$ cat src/rtl/bit_serial_pkg.sv
// Shared types and sizing helpers for the bit-serial adder.
package bit_serial_pkg;

  typedef enum logic {
    IDLE = 1'b0,
    RUN  = 1'b1
  } state_t;

  // Width of the bit counter that walks positions 0..w-1.
  function automatic int cnt_width(input int w);
    return (w < 2) ? 1 : $clog2(w);
  endfunction

endpackage

$ cat src/rtl/full_adder.sv
// One-bit full adder cell.
module full_adder (
  input  logic a,
  input  logic b,
  input  logic cin,
  output logic sum,
  output logic cout
);

  assign sum  = a ^ b ^ cin;
  assign cout = (a & b) | (a & cin) | (b & cin);

endmodule

$ cat src/rtl/bit_serial_adder.sv
// LSB-first serial adder: one bit pair per clock through a single full_adder,
// registered sum/cout and a one-cycle done pulse after WIDTH cycles.
module bit_serial_adder
  import bit_serial_pkg::*;
#(
  parameter int WIDTH = 8
) (
  input  logic             clk,
  input  logic             rst,
  input  logic             start,
  input  logic [WIDTH-1:0] a,
  input  logic [WIDTH-1:0] b,
  input  logic             cin,
  output logic             busy,
  output logic             done,
  output logic [WIDTH-1:0] sum,
  output logic             cout
);

  localparam int CW = cnt_width(WIDTH);

  state_t           state, state_nx;
  logic [WIDTH-1:0] a_sr, b_sr, s_sr;
  logic [WIDTH-1:0] s_nx;
  logic             carry;
  logic [CW-1:0]    cnt;
  logic             fa_s, fa_c;
  logic             last;

  full_adder u_fa (
    .a    (a_sr[0]),
    .b    (b_sr[0]),
    .cin  (carry),
    .sum  (fa_s),
    .cout (fa_c)
  );

  // Sum bits enter at the MSB so that after WIDTH shifts bit 0 sits at the LSB.
  assign s_nx = {fa_s, s_sr[WIDTH-1:1]};
  assign last = (cnt == CW'(WIDTH - 1));
  assign busy = (state == RUN);

  always_comb begin
    state_nx = state;
    case (state)
      IDLE:    if (start) state_nx = RUN;
      RUN:     if (last)  state_nx = IDLE;
      default: state_nx = IDLE;
    endcase
  end

  always_ff @(posedge clk or posedge rst) begin
    if (rst) state <= IDLE;
    else     state <= state_nx;
  end

  always_ff @(posedge clk or posedge rst) begin
    if (rst) begin
      a_sr  <= '0;
      b_sr  <= '0;
      s_sr  <= '0;
      carry <= 1'b0;
      cnt   <= '0;
      sum   <= '0;
      cout  <= 1'b0;
      done  <= 1'b0;
    end else begin
      done <= 1'b0;
      if (state == IDLE) begin
        if (start) begin
          a_sr  <= a;
          b_sr  <= b;
          carry <= cin;
          cnt   <= '0;
        end
      end else begin
        a_sr  <= {1'b0, a_sr[WIDTH-1:1]};
        b_sr  <= {1'b0, b_sr[WIDTH-1:1]};
        s_sr  <= s_nx;
        carry <= fa_c;
        cnt   <= cnt + 1'b1;
        if (last) begin
          sum  <= s_nx;
          cout <= fa_c;
          done <= 1'b1;
        end
      end
    end
  end

endmodule

$ cat config.mk
export PLATFORM = ihp-sg13g2
export DESIGN_NAME = bit_serial_adder
export DESIGN_NICKNAME = d
export VERILOG_FILES = /design/src/rtl/bit_serial_pkg.sv /design/src/rtl/full_adder.sv /design/src/rtl/bit_serial_adder.sv
export SDC_FILE = /design/constraint.sdc
export NUM_CORES = 1
export LEC_CHECK = 0
export ABC_AREA = 1
export BUFFER_PORTS_ARGS = -buffer_cell sg13g2_buf_2
export CORE_MARGIN = 20
export CORE_UTILIZATION = 50
export CTS_BUF_LIST = sg13g2_buf_16
export DETAILED_ROUTE_END_ITERATION = 7
export GPL_TIMING_DRIVEN = 0
export PLACE_DENSITY_LB_ADDON = 0.05
export SYNTH_ARGS = -nofsm -noshare
export SYNTH_HDL_FRONTEND = slang
export SYNTH_SLANG_ARGS = --single-unit
$ cat constraint.sdc
create_clock -name clk -period 1.2 [get_ports clk]
set_clock_uncertainty 0.2 [all_clocks]
set_input_delay 0.06 -clock clk [delete_from_list [all_inputs] [get_ports clk]]
set_output_delay 0.06 -clock clk [all_outputs]
set_load 0.02 [all_outputs]
==> key figures, run 1 <==
Setup path
  – Worst setup EP type: flop
  – Crit-path cells: nand2_2, nor3_2, buf_8, buf_4, nand2_2, o21ai_1
  – Maximum fanout along the worst path: 8
  – Crit Path Class: reg -> reg
  – Reg-to-Reg Start: cnt[0]
  – Reg2Reg Setup Slack: 70 ps
  – WP data required: 1020 ps
  – Worst Setup Start Kind: flop
  – R2R cell count: 6
  – RR Endpoint: cout
  – Crit path largest cell delay: 220 ps
  – Worst path arrival time: 960 ps
  – Cell mode on critical path: nand2_2
  – CP max-delay cell: dfrbpq_1

Routing
  – Wirelength, routed: 5290 um
  – DR WL/cell: 20.8 um
  – Vias per cell: 5.30
  – Antenna Nets Post-Route: 0
  – Routed via count: 1346
  – DRC: 0
  – Drt initial violations: 63
  – Drt pass-1 iters: 4

Die
  – Core Region: 5910 sq um
  – I/O pin total: 31
  – Die height: 118 um
  – Initial core utilization: 52.0%
  – Row count: 20
  – Tap cells: 0
  – DIE AREA: 14000 sq um
  – Die X: 118 um

Placed design
  – Place WS: -68.5 ps
  – Gp weighted congestion: 0.493
  – Cell area after placement: 3450 sq um
  – Post-DP HPWL: 3810 um
  – PortBufs: 30

Yosys
  – Sequential area share after synthesis: 60.6%
  – Simple-gate portion of the synthesized area: 24.1%
  – Largest family of logic cells by synthesized area: simple AND/OR/NAND/NOR gates
  – Post-Syn Area per Cell: 17.0 sq um
  – Post-Syn Area: 3070 sq um
  – Post-Syn Instances: 181
  – Post-synthesis cell type count: 16
  – Flops & latches, synth: 38
  – Xor and xnor fraction of the mapped netlist area: 0.472%
  – Post-synthesis mux area share: 0%
  – Post-synthesis compound-gate area fraction: 7.26%
  – Syn nets: 201
  – Syn. warnings: 1

Layout
  – Layout area overhead: 36.2%
  – Total Nets Final: 274
  – Most common cell after layout, fill and taps aside: nand2_1
  – ANT cells: 0
  – Share of layout cells above drive strength 1: 24.8%
  – Post-layout util: 70.8%
  – Fin area: 4190 sq um
  – Most frequent cells in the layout: nand2_1, dfrbpq_1, buf_2, dlygate4sd3_1, inv_1
  – Fillers: 255

Run
  – Max Cap Violations: 0

Clock network
  – Skew-Pair Late Insertion Delay: 160 ps
  – Clock root cell: buf_16
  – Clk slew on worst S/H paths: 20 ps
  – Num Clock Sinks: 38
  – CTS Buf Count: 9
  – CTS tree: built
  – Setup Buffers After CTS: 0
  – H-tree depth: 3
  – Max Buffers Root-to-Sink: 2

Hold path
  – Worst hold path type: in -> async

Timing
  – Final hold violations: 0
  – Final setup vio count: 0
  – Tcrit/Tclk final: 94.6%
  – Max-slew violation count: 0
  – Final min period: 1130 ps
  – Worst-Margin Slew: 239 ps
  – PnR worst setup slack: 65.2 ps
  – Slew headroom: 90.5%
  – Max-fanout violation count: 0
  – Fmax: 0.881 GHz

GRT
  – Total track usage: 5.53%
  – Pin count of the biggest net entering global routing: 9
  – First-pass GRT wire length: 8550 um
  – Vias in the first global route: 1420
  – Grt ovf: 0
  – Antenna violations before repair: 0

Power
  – Pwr/cell area: 1240 nW/um^2
  – Total power: 5190 uW
  – Worst vdd ir: 0.00714 V
  – Pleak: 0.148 uW

Status
  – Status: finished clean
-- worst max-delay path: cells and delay by family (launching register included) --
family / cells / cell delay, ps
AO/OA/AOI/OAI: 1 / 40
flip-flops: 1 / 220
AND/OR/NAND/NOR: 3 / 290
buffers and inverters: 2 / 230
-- what timing repair did --
action                                  4_1_cts  5_1_grt
resized for setup                             3        6
pin swaps                                     0        1
hold endpoints to repair                     19        0
endpoints found under the setup margin       17       16
hold buffers                                 18        0
-- metal layers --
layer	routed length [um]	vias to the layer above	global-route usage, %
Metal5	0	-	0
Metal4	39	0	0
Metal3	2220	8	8.11
Metal2	3020	591	14.9
Metal1	-	747	-
-- sequential cells by signal (all words and copies together) (netlist names) --
| signal | count |
|---|---|
| a_sr | 8 |
| b_sr | 8 |
| sum | 8 |
| s_sr | 7 |
| cnt | 3 |
| busy | 1 |
| carry | 1 |
| cout | 1 |
| done | 1 |
-- cells in the mapped netlist --
cell	n	area [sq um]
nand2_1	67	486
dfrbpq_1	38	1860
nand3_1	15	136
inv_1	14	76.2
o21ai_1	13	118
nor2_1	10	72.6
a21oi_2	6	87.1
buf_8	4	94.3
buf_1	3	21.8
a21oi_1	2	18.1
buf_2	2	18.1
inv_4	2	21.8
nand2_2	2	21.8
nand2b_1	1	9.07
nor3_2	1	16.3
xnor2_1	1	14.5
-- per-stage QoR --
stage / TNS, ps / std cells / hold slack [ps]
global route: -2.06 / 254 / 60.7
finish: 0 / 254 / 53.5
global placement: -8570 / 211 / 39.0
detailed placement: -684 / 225 / 45.6
floorplan: 0 / 181 / -29.7
CTS: 0 / 254 / 42.9
-- final cells by class --
class / count / area [sq um] / share of cell area, %
sequential: 38 / 1860 / 44.5
multi-input combinational: 118 / 987 / 23.6
timing repair buffer: 62 / 688 / 16.4
clock buffer: 9 / 408 / 9.75
buffer: 9 / 134 / 3.21
inverter: 16 / 98.0 / 2.34
clock inverter: 2 / 10.9 / 0.260
-- report_power, final --
group | internal (uW) | switching (uW)
Sequential | 2440 | 181
Combinational | 484 | 584
Clock | 1090 | 406
-- worst max path at each step --
stage,startpoint,to,slack [ps],cells past startpoint
2_1_floorplan,rst,a_sr[0],70,1
3_3_place_gp,rst,b_sr[3],-230,2
3_5_place_dp,busy,sum[4],-70,6
4_1_cts,busy,cout,10,7
5_1_grt,cnt[0],sum[5],-2,6
6_report,cnt[0],cout,70,6
-- logic make-up after synthesis --
family,count (synthesis)
AO/OA/AOI/OAI,21
XOR/XNOR,1
buffers and inverters,25
flip-flops,38
AND/OR/NAND/NOR,96
Power figures use the tool's default switching activity.
==> inputs of run 2 (changes only) <==
--- a/config.mk
+++ b/config.mk
@@ -13,6 +13,7 @@
 export DETAILED_ROUTE_END_ITERATION = 7
 export GPL_TIMING_DRIVEN = 0
 export PLACE_DENSITY_LB_ADDON = 0.05
+export REMOVE_ABC_BUFFERS = 1
 export SYNTH_ARGS = -nofsm -noshare
 export SYNTH_HDL_FRONTEND = slang
 export SYNTH_SLANG_ARGS = --single-unit
==> key figures, run 2 (synthesis gave the netlist of run 1 again) <==
Status
  – Status: finished clean

Routing
  – Antenna Nets Post-Route: 0 (unchanged)
  – Wire length on Metal4: 52 um (+33%)
  – Metal2 WL: 3050 um (+0.99%)
  – DRC: 0 (unchanged)
  – Drt pass-1 iters: 4 (unchanged)
  – Wirelength, routed: 5350 um (+1.3%)
  – Routed Metal3 length: 2250 um (+1.2%)
  – Vias per cell: 5.35 (+1.0%)
  – Drt initial violations: 54 (-14%)
  – Routed via count: 1360 (+1.0%)
  – DR WL/cell: 21.1 um (+1.3%)

Layout
  – Most frequent cells in the layout: nand2_1, dfrbpq_1, buf_2, dlygate4sd3_1, inv_1
  – Most common cell after layout, fill and taps aside: nand2_1
  – Share of layout cells above drive strength 1: 24.4% (-0.39 points)
  – Non-filler cells, final: 254 (unchanged)
  – Largest registers: a_sr x8, b_sr x8, sum x8
  – Total Nets Final: 274 (unchanged)
  – Layout area overhead: 36.0%
  – ANT cells: 0 (unchanged)

Timing
  – Worst-Margin Slew: 236 ps (-3.34 ps)
  – Final min period: 1140 ps (+2.53 ps)
  – Tcrit/Tclk final: 94.8% (+0.21 points)
  – Max-fanout violation count: 0 (unchanged)
  – Final setup vio count: 0 (unchanged)
  – Final hold violations: 0 (unchanged)
  – Fmax: 0.879 GHz (-0.22%)
  – Slew headroom: 90.6% (+0.13 points)
  – Final TNS setup: 0 ps (unchanged)
  – RSZ-0062 raised after global routing: false
  – Max-slew violation count: 0 (unchanged)

Setup path
  – R2R cell count: 8 (+2)
  – Worst Setup Start Kind: input pin
  – Reg-to-Reg Start: busy
  – CP bufs+invs: 4 (+2)
  – Cell mode on critical path: buf_2
  – CP delay by family, top: buffers and inverters
  – Crit Path Class: in -> reg
  – Worst setup EP type: flop
  – Crit-path cells: dlygate4sd3_1, buf_2, nor2_1, buf_2, buf_2, nand2_1, nand3_1
  – WP data required: 1040 ps (+20 ps)
  – CP max-delay cell: dlygate4sd3_1
  – Crit path largest cell delay: 360 ps (+140 ps)
  – Worst path arrival time: 970 ps (about the same)
  – Maximum fanout along the worst path: 8 (unchanged)
  – RR Endpoint: sum[7]
  – Reg2Reg Setup Slack: 80 ps (about the same)

Die
  – Core Region: 5910 sq um (unchanged)
  – Row count: 20 (unchanged)
  – DIE AREA: 14000 sq um (unchanged)
  – Tap cells: 0 (unchanged)
  – I/O pin total: 31 (unchanged)
  – Initial core utilization: 52.0% (unchanged)
  – Die height: 118 um (unchanged)
  – Die X: 118 um (unchanged)

Clock network
  – Clk slew on worst S/H paths: 20 ps (about the same)
  – Num Clock Sinks: 38 (unchanged)
  – Skew-Pair Late Insertion Delay: 160 ps (about the same)
  – CTS tree: built
  – CTS Buf Count: 9 (unchanged)
  – Clock root cell: buf_16
  – H-tree depth: 3 (unchanged)
  – Max Buffers Root-to-Sink: 2 (unchanged)

Placed design
  – Gp weighted congestion: 0.503 (+2.0%)
  – PortBufs: 30 (unchanged)
  – Dpl cells: 221 (-1.8%)
  – Post-DP HPWL: 3970 um (+4.2%)

Power
  – Pleak: 0.145 uW (-2.1%)
  – Pwr/cell area: 1250 nW/um^2 (+0.63%)
  – Worst vdd ir: 0.0152 V (+110%)

Hold path
  – Worst hold path type: in -> async

GRT
  – Metal2 usage: 14.6% (-0.27 points)
  – Metal3 Use GR: 8.32% (+0.20 points)
  – Vias in the first global route: 1431 (+0.77%)
  – Pin count of the biggest net entering global routing: 9 (unchanged)
  – Total track usage: 5.54% (+0.015 points)
  – Antenna violations before repair: 0 (unchanged)
  – Grt ovf: 0 (unchanged)
  – GR Util Metal4: 0.0685% (+0.068 points)
  – First-pass GRT wire length: 8600 um (+0.59%)
  – GR peak layer: Metal2

Run
  – Max Cap Violations: 0 (unchanged)
-- run 2: layer usage --
layer	share of wire, %	vias up
Metal1	-	746
Metal2	57	600
Metal3	42	14
Metal4	0.97	0
Metal5	0	-
-- run 2: layout make-up --
class	instances	area, sq um
fillers	275	1730
inverters	16	98.0
flip-flops and latches	38	1860
multi-input cells	118	983
clock buffers	9	408
repair buffers	71	816
clock inverters	2	10.9
-- run 2: worst max path at each step --
stage | startpoint | to | slack (ps) | cells past startpoint
after global routing | start | b_sr[4] | 0.7 | 7
after global placement | busy | sum[7] | -680 | 4
final | start | b_sr[6] | 60 | 7
after detailed placement | busy | sum[7] | -620 | 9
after floorplan | busy | sum[7] | -390 | 4
after CTS | busy | sum[7] | 9 | 8
-- run 2: stage by stage --
stage / cell area [sq um] / util [%] / worst slack, ps / power, uW / hold slack, ps
floorplan: 2940 / - / -393 / 3200 / -29.7
global placement: 3210 / 54.3 / -682 / 3470 / 37.0
detailed placement: 3350 / 56.6 / -624 / 3580 / 52.1
CTS: 4130 / 69.9 / 8.95 / 5210 / 16.1
global route: 4180 / 70.7 / 0.684 / 5440 / 29.9
finish: 4180 / 70.7 / 62.6 / 5210 / 14.8
-- run 2: worst register-to-register path, stage delays in order, from the launching register on --
cell	delay, ps
dfrbpq_2	190
buf_8	90
inv_4	30
nor3_2	110
buf_8	100
buf_8	80
buf_8	80
nand2b_1	70
nand2_1	50
-- run 2: report_power, final --
part	total, uW	internal (uW)	switching (uW)
Combinational	1090	487	600
Clock	1500	1090	404
Sequential	2630	2440	187
-- run 2: timing repair --
action	in CTS	in global routing
hold endpoints to repair	17	0
cloned	0	0
resized for setup	14	6
setup buffers	1	4
hold buffers	19	0
endpoints found under the setup margin	31	16
